**src/rtl/jk_cmd_sequencer.sv**
```systemverilog
// -----------------------------------------------------------------------------
// jk_cmd_sequencer
//
// Queues JK drive commands in a small FIFO and plays them out, one after the
// other, onto the registered j/k outputs that feed a downstream JK flip-flop.
// Each command holds {j,k} = cmd_op for cmd_len+1 consecutive cycles. Commands
// run back-to-back with no idle cycle between them while the FIFO has work.
//
// Optional feature (macro JK_SEQ_MODEL_EN):
//   defined   - q_model predicts the downstream flop's q from the registered
//               j/k, and err latches any disagreement with q_fb until reset.
//   undefined - q_model and err are tied low and q_fb is ignored.
//
// Parameters
//   DEPTH  command FIFO depth in entries (power of two, 2..16)
//   CNT_W  width of the per-command repeat length
//
// Ports
//   clk        rising-edge clock
//   reset      asynchronous active-low reset
//   cmd_valid  upstream offers a command
//   cmd_ready  FIFO has room (count < DEPTH)
//   cmd_op     2-bit op: 00 hold, 01 clear, 10 set, 11 toggle ({j,k})
//   cmd_len    drive cycles minus one
//   flush      synchronous abort of queued and active commands
//   j, k       registered JK drive
//   busy       a command is being driven
//   done       high during the last drive cycle of a command
//   q_fb       q fed back from the downstream flop
//   q_model    predicted downstream q
//   err        sticky q_fb / q_model mismatch
// -----------------------------------------------------------------------------
module jk_cmd_sequencer #(
    parameter int DEPTH = 4,
    parameter int CNT_W = 4
) (
    input  logic             clk,
    input  logic             reset,
    input  logic             cmd_valid,
    output logic             cmd_ready,
    input  logic [1:0]       cmd_op,
    input  logic [CNT_W-1:0] cmd_len,
    input  logic             flush,
    output logic             j,
    output logic             k,
    output logic             busy,
    output logic             done,
    input  logic             q_fb,
    output logic             q_model,
    output logic             err
);

    localparam int AW = (DEPTH > 1) ? $clog2(DEPTH) : 1;
    localparam int CW = AW + 1;
    localparam int EW = CNT_W + 2;

    typedef enum logic {
        IDLE  = 1'b0,
        DRIVE = 1'b1
    } state_t;

    // Command storage: {op, len}
    logic [EW-1:0]    fifo_mem [DEPTH];
    logic [AW-1:0]    head;
    logic [AW-1:0]    tail;
    logic [CW-1:0]    count;

    state_t           state;
    state_t           state_nxt;
    logic             j_nxt;
    logic             k_nxt;
    logic [CNT_W-1:0] cnt;
    logic [CNT_W-1:0] cnt_nxt;

    logic             push;
    logic             pop;
    logic             fifo_empty;
    logic             last_cycle;
    logic [EW-1:0]    head_entry;
    logic [1:0]       head_op;
    logic [CNT_W-1:0] head_len;

    assign head_entry = fifo_mem[head];
    assign head_op    = head_entry[EW-1:CNT_W];
    assign head_len   = head_entry[CNT_W-1:0];

    assign cmd_ready  = (count < CW'(DEPTH));
    assign fifo_empty = (count == '0);
    assign last_cycle = (state == DRIVE) && (cnt == '0);

    // flush wins over any push offered on the same edge.
    assign push = cmd_valid && cmd_ready && !flush;
    // The head is consumed when idle, or on the final cycle of the active
    // command so the next one starts without a gap.
    assign pop  = !flush && !fifo_empty && ((state == IDLE) || last_cycle);

    assign busy = (state == DRIVE);
    assign done = last_cycle && !flush;

    // FIFO pointers and occupancy
    always_ff @(posedge clk or negedge reset) begin
        if (!reset) begin
            head  <= '0;
            tail  <= '0;
            count <= '0;
        end else if (flush) begin
            head  <= '0;
            tail  <= '0;
            count <= '0;
        end else begin
            // Pointers wrap naturally since DEPTH is a power of two.
            if (push) tail <= tail + 1'b1;
            if (pop)  head <= head + 1'b1;
            case ({push, pop})
                2'b10:   count <= count + 1'b1;
                2'b01:   count <= count - 1'b1;
                default: count <= count;
            endcase
        end
    end

    // Storage is pure data: no reset needed, occupancy says what is valid.
    always_ff @(posedge clk) begin
        if (push) fifo_mem[tail] <= {cmd_op, cmd_len};
    end

    // FSM state and drive registers
    always_ff @(posedge clk or negedge reset) begin
        if (!reset) begin
            state <= IDLE;
            j     <= 1'b0;
            k     <= 1'b0;
            cnt   <= '0;
        end else begin
            state <= state_nxt;
            j     <= j_nxt;
            k     <= k_nxt;
            cnt   <= cnt_nxt;
        end
    end

    always_comb begin
        state_nxt = state;
        j_nxt     = j;
        k_nxt     = k;
        cnt_nxt   = cnt;
        if (flush) begin
            state_nxt = IDLE;
            j_nxt     = 1'b0;
            k_nxt     = 1'b0;
            cnt_nxt   = '0;
        end else begin
            case (state)
                IDLE: begin
                    if (pop) begin
                        state_nxt      = DRIVE;
                        {j_nxt, k_nxt} = head_op;
                        cnt_nxt        = head_len;
                    end
                end
                DRIVE: begin
                    if (cnt != '0) begin
                        cnt_nxt = cnt - 1'b1;
                    end else if (pop) begin
                        {j_nxt, k_nxt} = head_op;
                        cnt_nxt        = head_len;
                    end else begin
                        state_nxt = IDLE;
                        j_nxt     = 1'b0;
                        k_nxt     = 1'b0;
                    end
                end
                default: begin
                    state_nxt = IDLE;
                    j_nxt     = 1'b0;
                    k_nxt     = 1'b0;
                    cnt_nxt   = '0;
                end
            endcase
        end
    end

`ifdef JK_SEQ_MODEL_EN
    function automatic logic jk_next(input logic q, input logic jj, input logic kk);
        case ({jj, kk})
            2'b00:   jk_next = q;
            2'b01:   jk_next = 1'b0;
            2'b10:   jk_next = 1'b1;
            default: jk_next = ~q;
        endcase
    endfunction

    // The downstream flop samples the same registered j/k on the same edge,
    // so comparing before the update lines both copies up cycle for cycle.
    always_ff @(posedge clk or negedge reset) begin
        if (!reset) begin
            q_model <= 1'b0;
            err     <= 1'b0;
        end else begin
            q_model <= jk_next(q_model, j, k);
            err     <= err | (q_fb != q_model);
        end
    end
`else
    logic unused_q_fb;
    assign unused_q_fb = q_fb;
    assign q_model     = 1'b0;
    assign err         = 1'b0;
`endif

endmodule
```
**config.mk**
```make
export PLATFORM = asap7
export DESIGN_NAME = jk_cmd_sequencer
export DESIGN_NICKNAME = d
export VERILOG_FILES = /design/src/rtl/jk_cmd_sequencer.sv
export SDC_FILE = /design/constraint.sdc
export NUM_CORES = 1
export LEC_CHECK = 0
export BUFFER_PORTS_ARGS = -buffer_cell BUFx2_ASAP7_75t_R
export CORE_ASPECT_RATIO = 1.5
export CORE_MARGIN = 1
export CORE_UTILIZATION = 59
export CORNER = TC
export DETAILED_ROUTE_END_ITERATION = 10
export GPL_TIMING_DRIVEN = 0
export PLACE_DENSITY_LB_ADDON = 0.2
export SLEW_MARGIN = 25
export SYNTH_ARGS = -nofsm -noshare
export SYNTH_HDL_FRONTEND = slang
export SYNTH_SLANG_ARGS = --single-unit
```
**constraint.sdc**
```tcl
# times in ps, capacitances in fF
create_clock -name clk -period 330 [get_ports clk]
set_input_delay 0 -clock clk [delete_from_list [all_inputs] [get_ports clk]]
set_output_delay 0 -clock clk [all_outputs]
set_load 1 [all_outputs]
```
==> results.py, run 1 <==
metrics = {
    "yosys": {
        "syn_avg_cell_area_um2": 0.132,
        "yosysTopAreaCell": "DFFHQNx1",
        "ys_seq_area_frac": 0.419,
        "synth-seq-cells": 38,
        "synth_cells": 222,
        "syn_area_um2": 29.3,
        "synth_area_leaders": "DFFHQNx1 (24%), DFFASRHQNx1 (18%), OA21x2 (13%)",
        "yosysWarnings": 1,
        "ys.flop_type": "DFFHQNx1",
        "async_flop_share": 0.368,
        "synth_cell_types": 35,
        "synth_top_area_frac": 0.239,
    },
    "floorplanning": {
        "die_x_um": 7.76,
        "core_um2": 47.9,
        "die_area_um2": 82.5,
        "initial_core_util": 0.612,
        "die_y_um": 10.6,
        "ioPinCount": 18,
        "rows": 31,
    },
    "global_routing": {
        "grt_pass1_wl_um": 818,
        "grt-ovfl-total": 0,
        "top_usage_layer": "M3",
        "grtUsagem2": 0.159,
        "grt_max_degree": 15,
        "grt_usage": 0.0768,
        "use_m4": 0.0215,
        "grt_pass1_vias": 1878,
        "grtUsagem3": 0.171,
    },
    "clock_tree": {
        "h-tree-depth": 2,
        "clk_pin_slew_ps": 37,
        "cts_buffer_depth": 2,
        "clockRootBuffer": "BUFx2",
        "cts_tree": "built",
        "cts_made_buffers": 5,
        "clk_latency_ps": 53,
        "numClockSinks": 38,
    },
    "layout": {
        "diodes": 0,
        "fin_util": 0.753,
        "regArea_um2": 12.3,
        "fillerInstances": 267,
        "final_layout_size_suffix_gt1_frac": 0.458,
        "fin_cells": 350,
        "fin_nets": 299,
        "multi_input_area_um2": 14.6,
        "area_growth_pct": 22.9,
    },
    "routing": {
        "wl_m2_um": 187,
        "m4_length_um": 28,
        "num_vias": 2087,
        "drtAntennaViolNets": 0,
        "wl_per_cell_um": 1.40,
        "via_per_inst": 5.96,
        "dr_wl_m3_um": 265,
        "wl_um": 491,
        "drc": 0,
        "first_pass_iters": 2,
        "drtIter0Drc": 12,
    },
    "power_and_ir_drop": {
        "max-vdd-ir-drop_mv": 9.60,
        "intPower_mw": 0.498,
        "power_frac_comb": 0.512,
        "power.share.clock": 0.125,
        "netSwitchingFraction": 0.346,
        "seq_power_share": 0.363,
        "power.density_mw_per_mm2": 21100,
        "cellLeakagePower_nw": 29.5,
        "p_switching_mw": 0.263,
    },
    "placed_design": {
        "placedCellCount": 311,
        "portBuffers": 13,
        "hpwl_um": 351,
        "place_congestion": 0.501,
    },
    "worst_setup_path": {
        "start_kind": "register",
        "worstPathMaxFanout": 9,
        "cp.required_ps": 366,
        "r2r_setup_slack_ps": 11,
        "critical_path_class": "register to register",
        "end_kind": "register",
        "timing.critical_path.arrival_ps": 355,
    },
    "sta": {
        "hold_viol": 0,
        "grt_setup_unrepaired": "false",
        "max_freq_mhz": 3140,
        "clock_skew_ps": 5.69,
        "slew_headroom": 0.793,
        "tightest_slew_ps": 66.3,
        "timing.final.crit_share": 0.965,
        "slew_violations": 0,
        "final.min_clock_period_ps": 319,
        "setup_viol": 0,
    },
    "worst_hold_path": {
        "hp-class": "input pin to register",
    },
    "status": {
        "outcome": "finished clean",
    },
    "run": {
        "maxCapViolCount": 0,
    },
}
what timing repair did:
item | CTS | global route
setup buffers | 3 | 7
hold endpoints to repair | 43 | 10
resized for setup | 0 | 0
endpoints found under the setup margin | 1 | 1
hold buffers | 18 | 3
logic make-up after synthesis:
group | synth area share
flip-flops | 0.419
AO/OA/AOI/OAI | 0.243
buffers and inverters | 0.0805
adder cells (fa/ha/maj) | 0.00696
XOR/XNOR | 0.0169
AND/OR/NAND/NOR | 0.231
other | 0.00298
synth_stat cells, drive strengths merged, types with 2 or more instances:
cell type,n
NAND2,38
OA21,36
DFFHQN,24
INV,23
BUF,15
DFFASRHQN,14
OA211,11
AO21,9
AND2,8
AND3,8
OR3,6
AND4,4
OR4,4
NOR2,3
OAI21,3
XNOR2,3
AOI211,2
OAI22,2
OR2,2
final cells by class:
class / instances / area share
tap: 62 / 0.0501
timing repair buffer: 44 / 0.0930
clock inverter: 1 / 0.00202
buffer: 15 / 0.0368
tie: 16 / 0.0194
inverter: 23 / 0.0287
clock buffer: 7 / 0.0243
multi-input combinational: 144 / 0.404
sequential: 38 / 0.341
final timing paths:
kind,startpoint,end,depth (start not counted)
max in group asynchronous,reset,count[2],5
hold / removal,cmd_op[1],fifo_mem[1][5],4
min in group asynchronous,reset,cnt[1],5
setup / recovery,cnt[1],count[2],9
setup reg to reg,cnt[1],count[2],9
hold reg to reg,j,j,1
per-stage QoR:
step | TNS [ps] | hold WS (ps) | power, mW | instance area, um^2 | worst slack (ps)
after floorplan | 0 | -21.2 | 0.603 | 29.9 | 13.6
after global placement | -2.39 | 7.87 | 0.642 | 32.7 | -2.39
after detailed placement | -5.02 | 8.35 | 0.645 | 32.7 | -5.02
after CTS | 0 | 0.548 | 0.748 | 35.2 | 0.954
after global routing | 0 | 0.278 | 0.787 | 36.1 | 0.526
final | 0 | 1.65 | 0.761 | 36.1 | 11.5
layer usage:
layer / up-vias / part of all wire
M1: 852 / -
M3: 72 / 0.54
M5: 0 / 0.022
M7: - / 0
M4: 18 / 0.057
M6: 0 / 0
M2: 1145 / 0.38
cells in the final DEF, fill, tap and decap left out, types with 3 or more instances in the layout:
cell type,instances
TIEHIx1,14
OAI21x1,3
AND3x1,7
BUFx3,15
DFFASRHQNx1,14
DFFHQNx1,24
NAND2x1,38
OA21x2,36
OR3x1,6
AO21x1,9
BUFx2,47
OR4x1,4
AND2x2,8
OA211x2,11
INVx1,21
worst max-delay path, cell delays in order (launching register included):
cell and delay (ps):
DFFASRHQNx1 72, AND4x2 33, OA211x2 34, BUFx3 28, NAND2x1 21, FAx1 23, INVx1 19, AND4x1 31
AO21x1 17, OA21x2 20
state kept, by name, summed over array words and instances (netlist names):
register / count
busy: 1
cnt: 4
count: 3
fifo_mem: 24
head: 2
j: 1
k: 1
tail: 2
power by group through the flow:
stage	Combinational [mW]	Clock [mW]	Sequential (mW)
after floorplan	0.317	0	0.286
after global placement	0.350	0	0.292
after detailed placement	0.353	0	0.292
after CTS	0.373	0.0960	0.278
after global routing	0.406	0.0995	0.281
final	0.389	0.0952	0.277
(Power assumes the default switching activity.)
==> run 2, diff against run 1 <==
--- a/config.mk
+++ b/config.mk
@@ -9,3 +9,3 @@
 export CORE_ASPECT_RATIO = 1.5
-export CORE_MARGIN = 1
+export CORE_MARGIN = 1.2
 export CORE_UTILIZATION = 59
==> constraint.sdc (replaced) <==
# times in ps, capacitances in fF
create_clock -name clk -period 330 [get_ports clk]
set_input_delay 16.5 -clock clk [delete_from_list [all_inputs] [get_ports clk]]
set_output_delay 16.5 -clock clk [all_outputs]
set_load 1 [all_outputs]
==> results.py, run 2 (same netlist as run 1, synthesis figures left out) <==
metrics = {
    "global_routing": {
        "grt-ovfl-total": 0,
        "grt_pass1_wl_um": 823,
        "grt_max_degree": 15,
        "grt_pass1_vias": 1876,
        "grt_usage": 0.0694,
    },
    "placed_design": {
        "hpwl_um": 365,
        "pre_cts_ws_ps": -6.58,
        "place_congestion": 0.469,
        "portBuffers": 13,
    },
    "layout": {
        "layout_common_cells": "NAND2x1 (38), BUFx2 (36), OA21x2 (36), DFFHQNx1 (24), INVx1 (21)",
        "diodes": 0,
        "largestRegisters": "fifo_mem (24), cnt (4), count (3)",
        "top_register": "fifo_mem",
        "area_growth_pct": 17.9,
        "fin_nets": 285,
        "final_layout_size_suffix_gt1_frac": 0.429,
        "final_common_cell": "NAND2x1",
        "fillerInstances": 296,
        "largest_register_ffs": 24,
    },
    "clock_tree": {
        "h-tree-depth": 2,
        "clockRootBuffer": "BUFx2",
        "clk_latency_ps": 53,
        "cts_resized": 0,
        "cts_tree": "built",
        "cts_made_buffers": 5,
        "numClockSinks": 38,
        "clk_pin_slew_ps": 34,
        "cts_buffer_depth": 2,
    },
    "sta": {
        "hold_viol": 0,
        "slew_violations": 0,
        "fin_ws_ps": 11.0,
        "max_freq_mhz": 3130,
        "setup_viol": 0,
        "final.min_clock_period_ps": 319,
        "clock_skew_ps": 4.46,
        "fin_tns_setup_ps": 0,
        "tightest_slew_ps": 66.0,
        "timing.final.crit_share": 0.967,
        "grt_setup_unrepaired": "false",
        "slew_headroom": 0.794,
    },
    "worst_setup_path": {
        "timing.critical_path.arrival_ps": 360,
        "cp.required_ps": 371,
        "worstPathMaxFanout": 9,
        "end_kind": "register",
        "ff2ff_path_depth": 10,
        "start_kind": "register",
        "critical_path_class": "register to register",
    },
    "routing": {
        "wl_um": 486,
        "drtAntennaViolNets": 0,
        "via_per_inst": 5.90,
        "drtIter0Drc": 40,
        "wl_per_cell_um": 1.45,
        "drc": 0,
        "num_vias": 1977,
        "first_pass_iters": 2,
    },
    "floorplanning": {
        "initial_core_util": 0.618,
        "die_y_um": 11.0,
        "die_area_um2": 90.0,
        "core_um2": 47.5,
        "rows": 31,
        "die_x_um": 8.16,
        "ioPinCount": 18,
    },
    "run": {
        "maxCapViolCount": 0,
    },
    "worst_hold_path": {
        "hp-class": "input pin to register",
        "holdPathStages": 3,
    },
    "status": {
        "outcome": "finished clean",
    },
    "power_and_ir_drop": {
        "max-vdd-ir-drop_mv": 10.6,
        "cellLeakagePower_nw": 27.5,
        "power.density_mw_per_mm2": 20900,
    },
}
==> run 2: cell types whose count changed in the layout (fill, tap and decap cells not counted) <==
cell | previous run | this run
BUFx2 | 47 | 36
BUFx24 | 1 | 0
BUFx3 | 15 | 12
BUFx4f | 1 | 2
INVx3 | 1 | 0
==> run 2: repair_timing <==
| item | in CTS | in global routing |
|---|---|---|
| hold buffers | 10 | 0 |
| setup endpoints to repair | 1 | 1 |
| hold endpoints to repair | 39 | 0 |
| gates cloned | 0 | 0 |
| setup buffers | 3 | 4 |
==> run 2: worst paths after layout <==
path / start / slack, ps / to
setup / recovery: count[2] / 11 / count[2]
hold / removal: cmd_len[2] / 3 / fifo_mem[1][2]
setup reg to reg: count[2] / 11 / count[2]
hold reg to reg: k / 55 / k
max in group asynchronous: reset / 300 / head[1]
min in group asynchronous: reset / 7 / cnt[1]
==> run 2: cell type report <==
class	count	area [um^2]	area share
buffer	15	1.33	0.0383
clock buffer	7	0.554	0.0160
inverter	23	1.04	0.0299
multi-input combinational	144	14.6	0.421
sequential	38	12.3	0.356
tap	62	1.81	0.0523
tie	16	0.700	0.0202
timing repair buffer	30	2.29	0.0662
==> run 2: through the flow <==
stage | area [um^2] | utilization | power [mW] | instances | hold slack (ps)
finish | 34.6 | 0.729 | 0.724 | 335 | 3.35
global placement | 32.7 | 0.689 | 0.642 | 311 | 24.3
floorplan | 29.9 | - | 0.603 | 236 | -4.66
detailed placement | 32.7 | 0.689 | 0.646 | 311 | 24.6
global route | 34.6 | 0.729 | 0.750 | 335 | 0.245
CTS | 34.2 | 0.722 | 0.718 | 331 | 2.47
==> run 2: power by group <==
group / switching, mW / internal, mW
combinational: 0.167 / 0.213
sequential: 0.0475 / 0.229
clock: 0.0426 / 0.0239
==> run 2: metal layers <==
| metal | vias up | routed length, um | track usage |
|---|---|---|---|
| M6 | 0 | 0 | 0 |
| M2 | 1082 | 184 | 0.139 |
| M3 | 56 | 265 | 0.152 |
| M7 | - | 0 | 0 |
| M4 | 16 | 21 | 0.0194 |
| M5 | 0 | 14 | 0.0236 |
| M1 | 823 | - | - |
==> run 2: critical path: stages, from the launching register on <==
cell         delay (ps)
DFFASRHQNx1          64
BUFx3                28
NAND3x1              13
OA211x2              37
BUFx3                27
NAND2x1              21
FAx1                 24
INVx1                21
AND4x1               32
AO21x1               17
OA21x2               20
==> run 3, diff against run 2 <==
- BUFFER_PORTS_ARGS: -buffer_cell BUFx2_ASAP7_75t_R -> -buffer_cell BUFx4_ASAP7_75t_R
- MAX_ROUTING_LAYER: not set -> M5
==> results.py, run 3 (same netlist as run 1, synthesis figures left out) <==
metrics = {
    "layout": {
        "largestRegisters": "fifo_mem (24), cnt (4), count (3)",
        "top_register": "fifo_mem",
        "final_layout_size_suffix_gt1_frac": 0.431,
        "fillerInstances": 269,
        "final_common_cell": "NAND2x1",
        "fin_cells": 336,
        "fin_area_um2": 35.1,
        "fin_util": 0.739,
        "fin_nets": 285,
        "largest_register_ffs": 24,
        "layout_common_cells": "NAND2x1 (38), OA21x2 (36), DFFHQNx1 (24), BUFx2 (22), INVx1 (21)",
        "multi_input_area_um2": 14.6,
        "area_growth_pct": 19.5,
        "regArea_um2": 12.3,
        "diodes": 0,
    },
    "clock_tree": {
        "cts_made_buffers": 5,
        "h-tree-depth": 2,
        "clockRootBuffer": "BUFx2",
        "numClockSinks": 38,
        "clk_latency_ps": 54,
        "clk_pin_slew_ps": 37,
        "cts_buffer_depth": 2,
        "cts_tree": "built",
    },
    "worst_hold_path": {
        "hp-start": "cmd_len[3]",
        "holdPathStages": 3,
        "whs_endpoint": "fifo_mem[3][3]",
        "hp-class": "input pin to register",
    },
    "worst_setup_path": {
        "worstPathMaxFanout": 9,
        "crit_chain": "BUFx3 -> NAND3x1 -> OA211x2 -> BUFx3 -> NAND2x1 -> FAx1 -> INVx1 -> AND4x1 -> AO21x1 -> OA21x2",
        "ff2ff_path_depth": 10,
        "critPathSlowestCell": "DFFASRHQNx1",
        "cpMostUsedCell": "BUFx3",
        "timing.critical_path.arrival_ps": 360,
        "cp_top_family": "buffers and inverters",
        "path_buf_inv": 3,
        "worstReg2RegStart": "count[2]",
        "cp.required_ps": 371,
        "start_kind": "register",
        "r2r_setup_slack_ps": 11,
        "r2r_end": "count[2]",
        "end_kind": "register",
        "critical_path_class": "register to register",
        "cp_slowest_stage_delay_ps": 64,
    },
    "placed_design": {
        "hpwl_um": 365,
        "portBuffers": 13,
        "placedCellCount": 311,
        "place_congestion": 0.466,
        "postPlaceCellArea_um2": 33.1,
    },
    "floorplanning": {
        "core_um2": 47.5,
        "die_area_um2": 90.0,
        "die_x_um": 8.16,
        "die_y_um": 11.0,
        "ioPinCount": 18,
        "initial_core_util": 0.618,
        "rows": 31,
    },
    "routing": {
        "wl_m2_um": 172,
        "via_per_inst": 6.04,
        "m4_length_um": 26,
        "drtAntennaViolNets": 0,
        "drc": 0,
        "dr_wl_m3_um": 272,
        "wl_um": 485,
        "wl_per_cell_um": 1.44,
        "first_pass_iters": 2,
        "drtIter0Drc": 66,
        "num_vias": 2030,
    },
    "global_routing": {
        "grt_pass1_vias": 1938,
        "grt-ovfl-total": 0,
        "grt_pass1_wl_um": 836,
        "grt_max_degree": 15,
        "grt_usage": 0.0904,
    },
    "power_and_ir_drop": {
        "power.density_mw_per_mm2": 20900,
        "max-vdd-ir-drop_mv": 10.3,
        "cellLeakagePower_nw": 28.4,
    },
    "sta": {
        "timing.final.crit_share": 0.965,
        "grt_setup_unrepaired": "false",
        "slew_headroom": 0.801,
        "setup_viol": 0,
        "max_freq_mhz": 3140,
        "hold_viol": 0,
        "slew_violations": 0,
        "tightest_slew_ps": 63.7,
        "final.min_clock_period_ps": 319,
        "clock_skew_ps": 5.17,
    },
    "status": {
        "outcome": "finished clean",
    },
    "run": {
        "maxCapViolCount": 0,
    },
}
run 3: changes by cell type in the layout (fill, tap and decap cells not counted), sizes merged:
cell  previous run  this run
INV             23        25
BUF             52        51
run 3: power by group:
part	internal, mW	switching, mW
combinational	0.219	0.168
clock	0.0235	0.0466
sequential	0.229	0.0478
total	0.471	0.262
run 3: timing repair:
item / 4_1_cts / 5_1_grt
setup buffers: 3 / 4
endpoints found under the setup margin: 1 / 1
resized for setup: 0 / 0
hold endpoints to repair: 39 / 0
hold buffers: 10 / 0
run 3: worst max path at each step:
stage | to | start | depth (start not counted) | slack [ps]
final | count[2] | count[2] | 10 | 11
after global routing | count[2] | count[2] | 10 | 3
after CTS | count[2] | cnt[1] | 9 | 1
after detailed placement | count[2] | cnt[2] | 9 | -5
after global placement | count[2] | cnt[0] | 9 | -3
after floorplan | count[2] | cnt[2] | 9 | 14
run 3: metrics by stage:
step                      power [mW]  setup WS, ps  TNS, ps  hold slack (ps)
after floorplan                0.603          13.6        0            -4.66
after global placement         0.647         -2.83    -2.83             22.6
after detailed placement       0.651         -4.55    -4.55             22.8
after CTS                      0.727          1.45        0             4.23
after global routing           0.760          2.65        0             1.06
final                          0.733          11.4        0             5.36
run 3: layout make-up:
type / count / share of cell area
clock buffers: 6 / 0.0137
tie cells: 16 / 0.0200
flip-flops and latches: 38 / 0.351
repair buffers: 30 / 0.0761
clock inverters: 2 / 0.00416
multi-input cells: 144 / 0.416
well taps: 62 / 0.0516
inverters: 23 / 0.0295
plain buffers: 15 / 0.0379
run 3: worst register-to-register path, stage by stage (launching register included):
cell and delay (ps):
DFFASRHQNx1 64, BUFx3 28, NAND3x1 13, OA211x2 38, BUFx3 28, NAND2x1 23, FAx1 24, INVx1 20
AND4x1 32, AO21x1 17, OA21x2 20
run 3: per-layer routing:
metal / vias to the layer above / track usage / share of wire
M7: - / - / 0
M6: 0 / - / 0
M5: 0 / 0.0254 / 0.027
M4: 18 / 0.0149 / 0.054
M3: 84 / 0.157 / 0.56
M2: 1104 / 0.138 / 0.35
M1: 824 / - / -
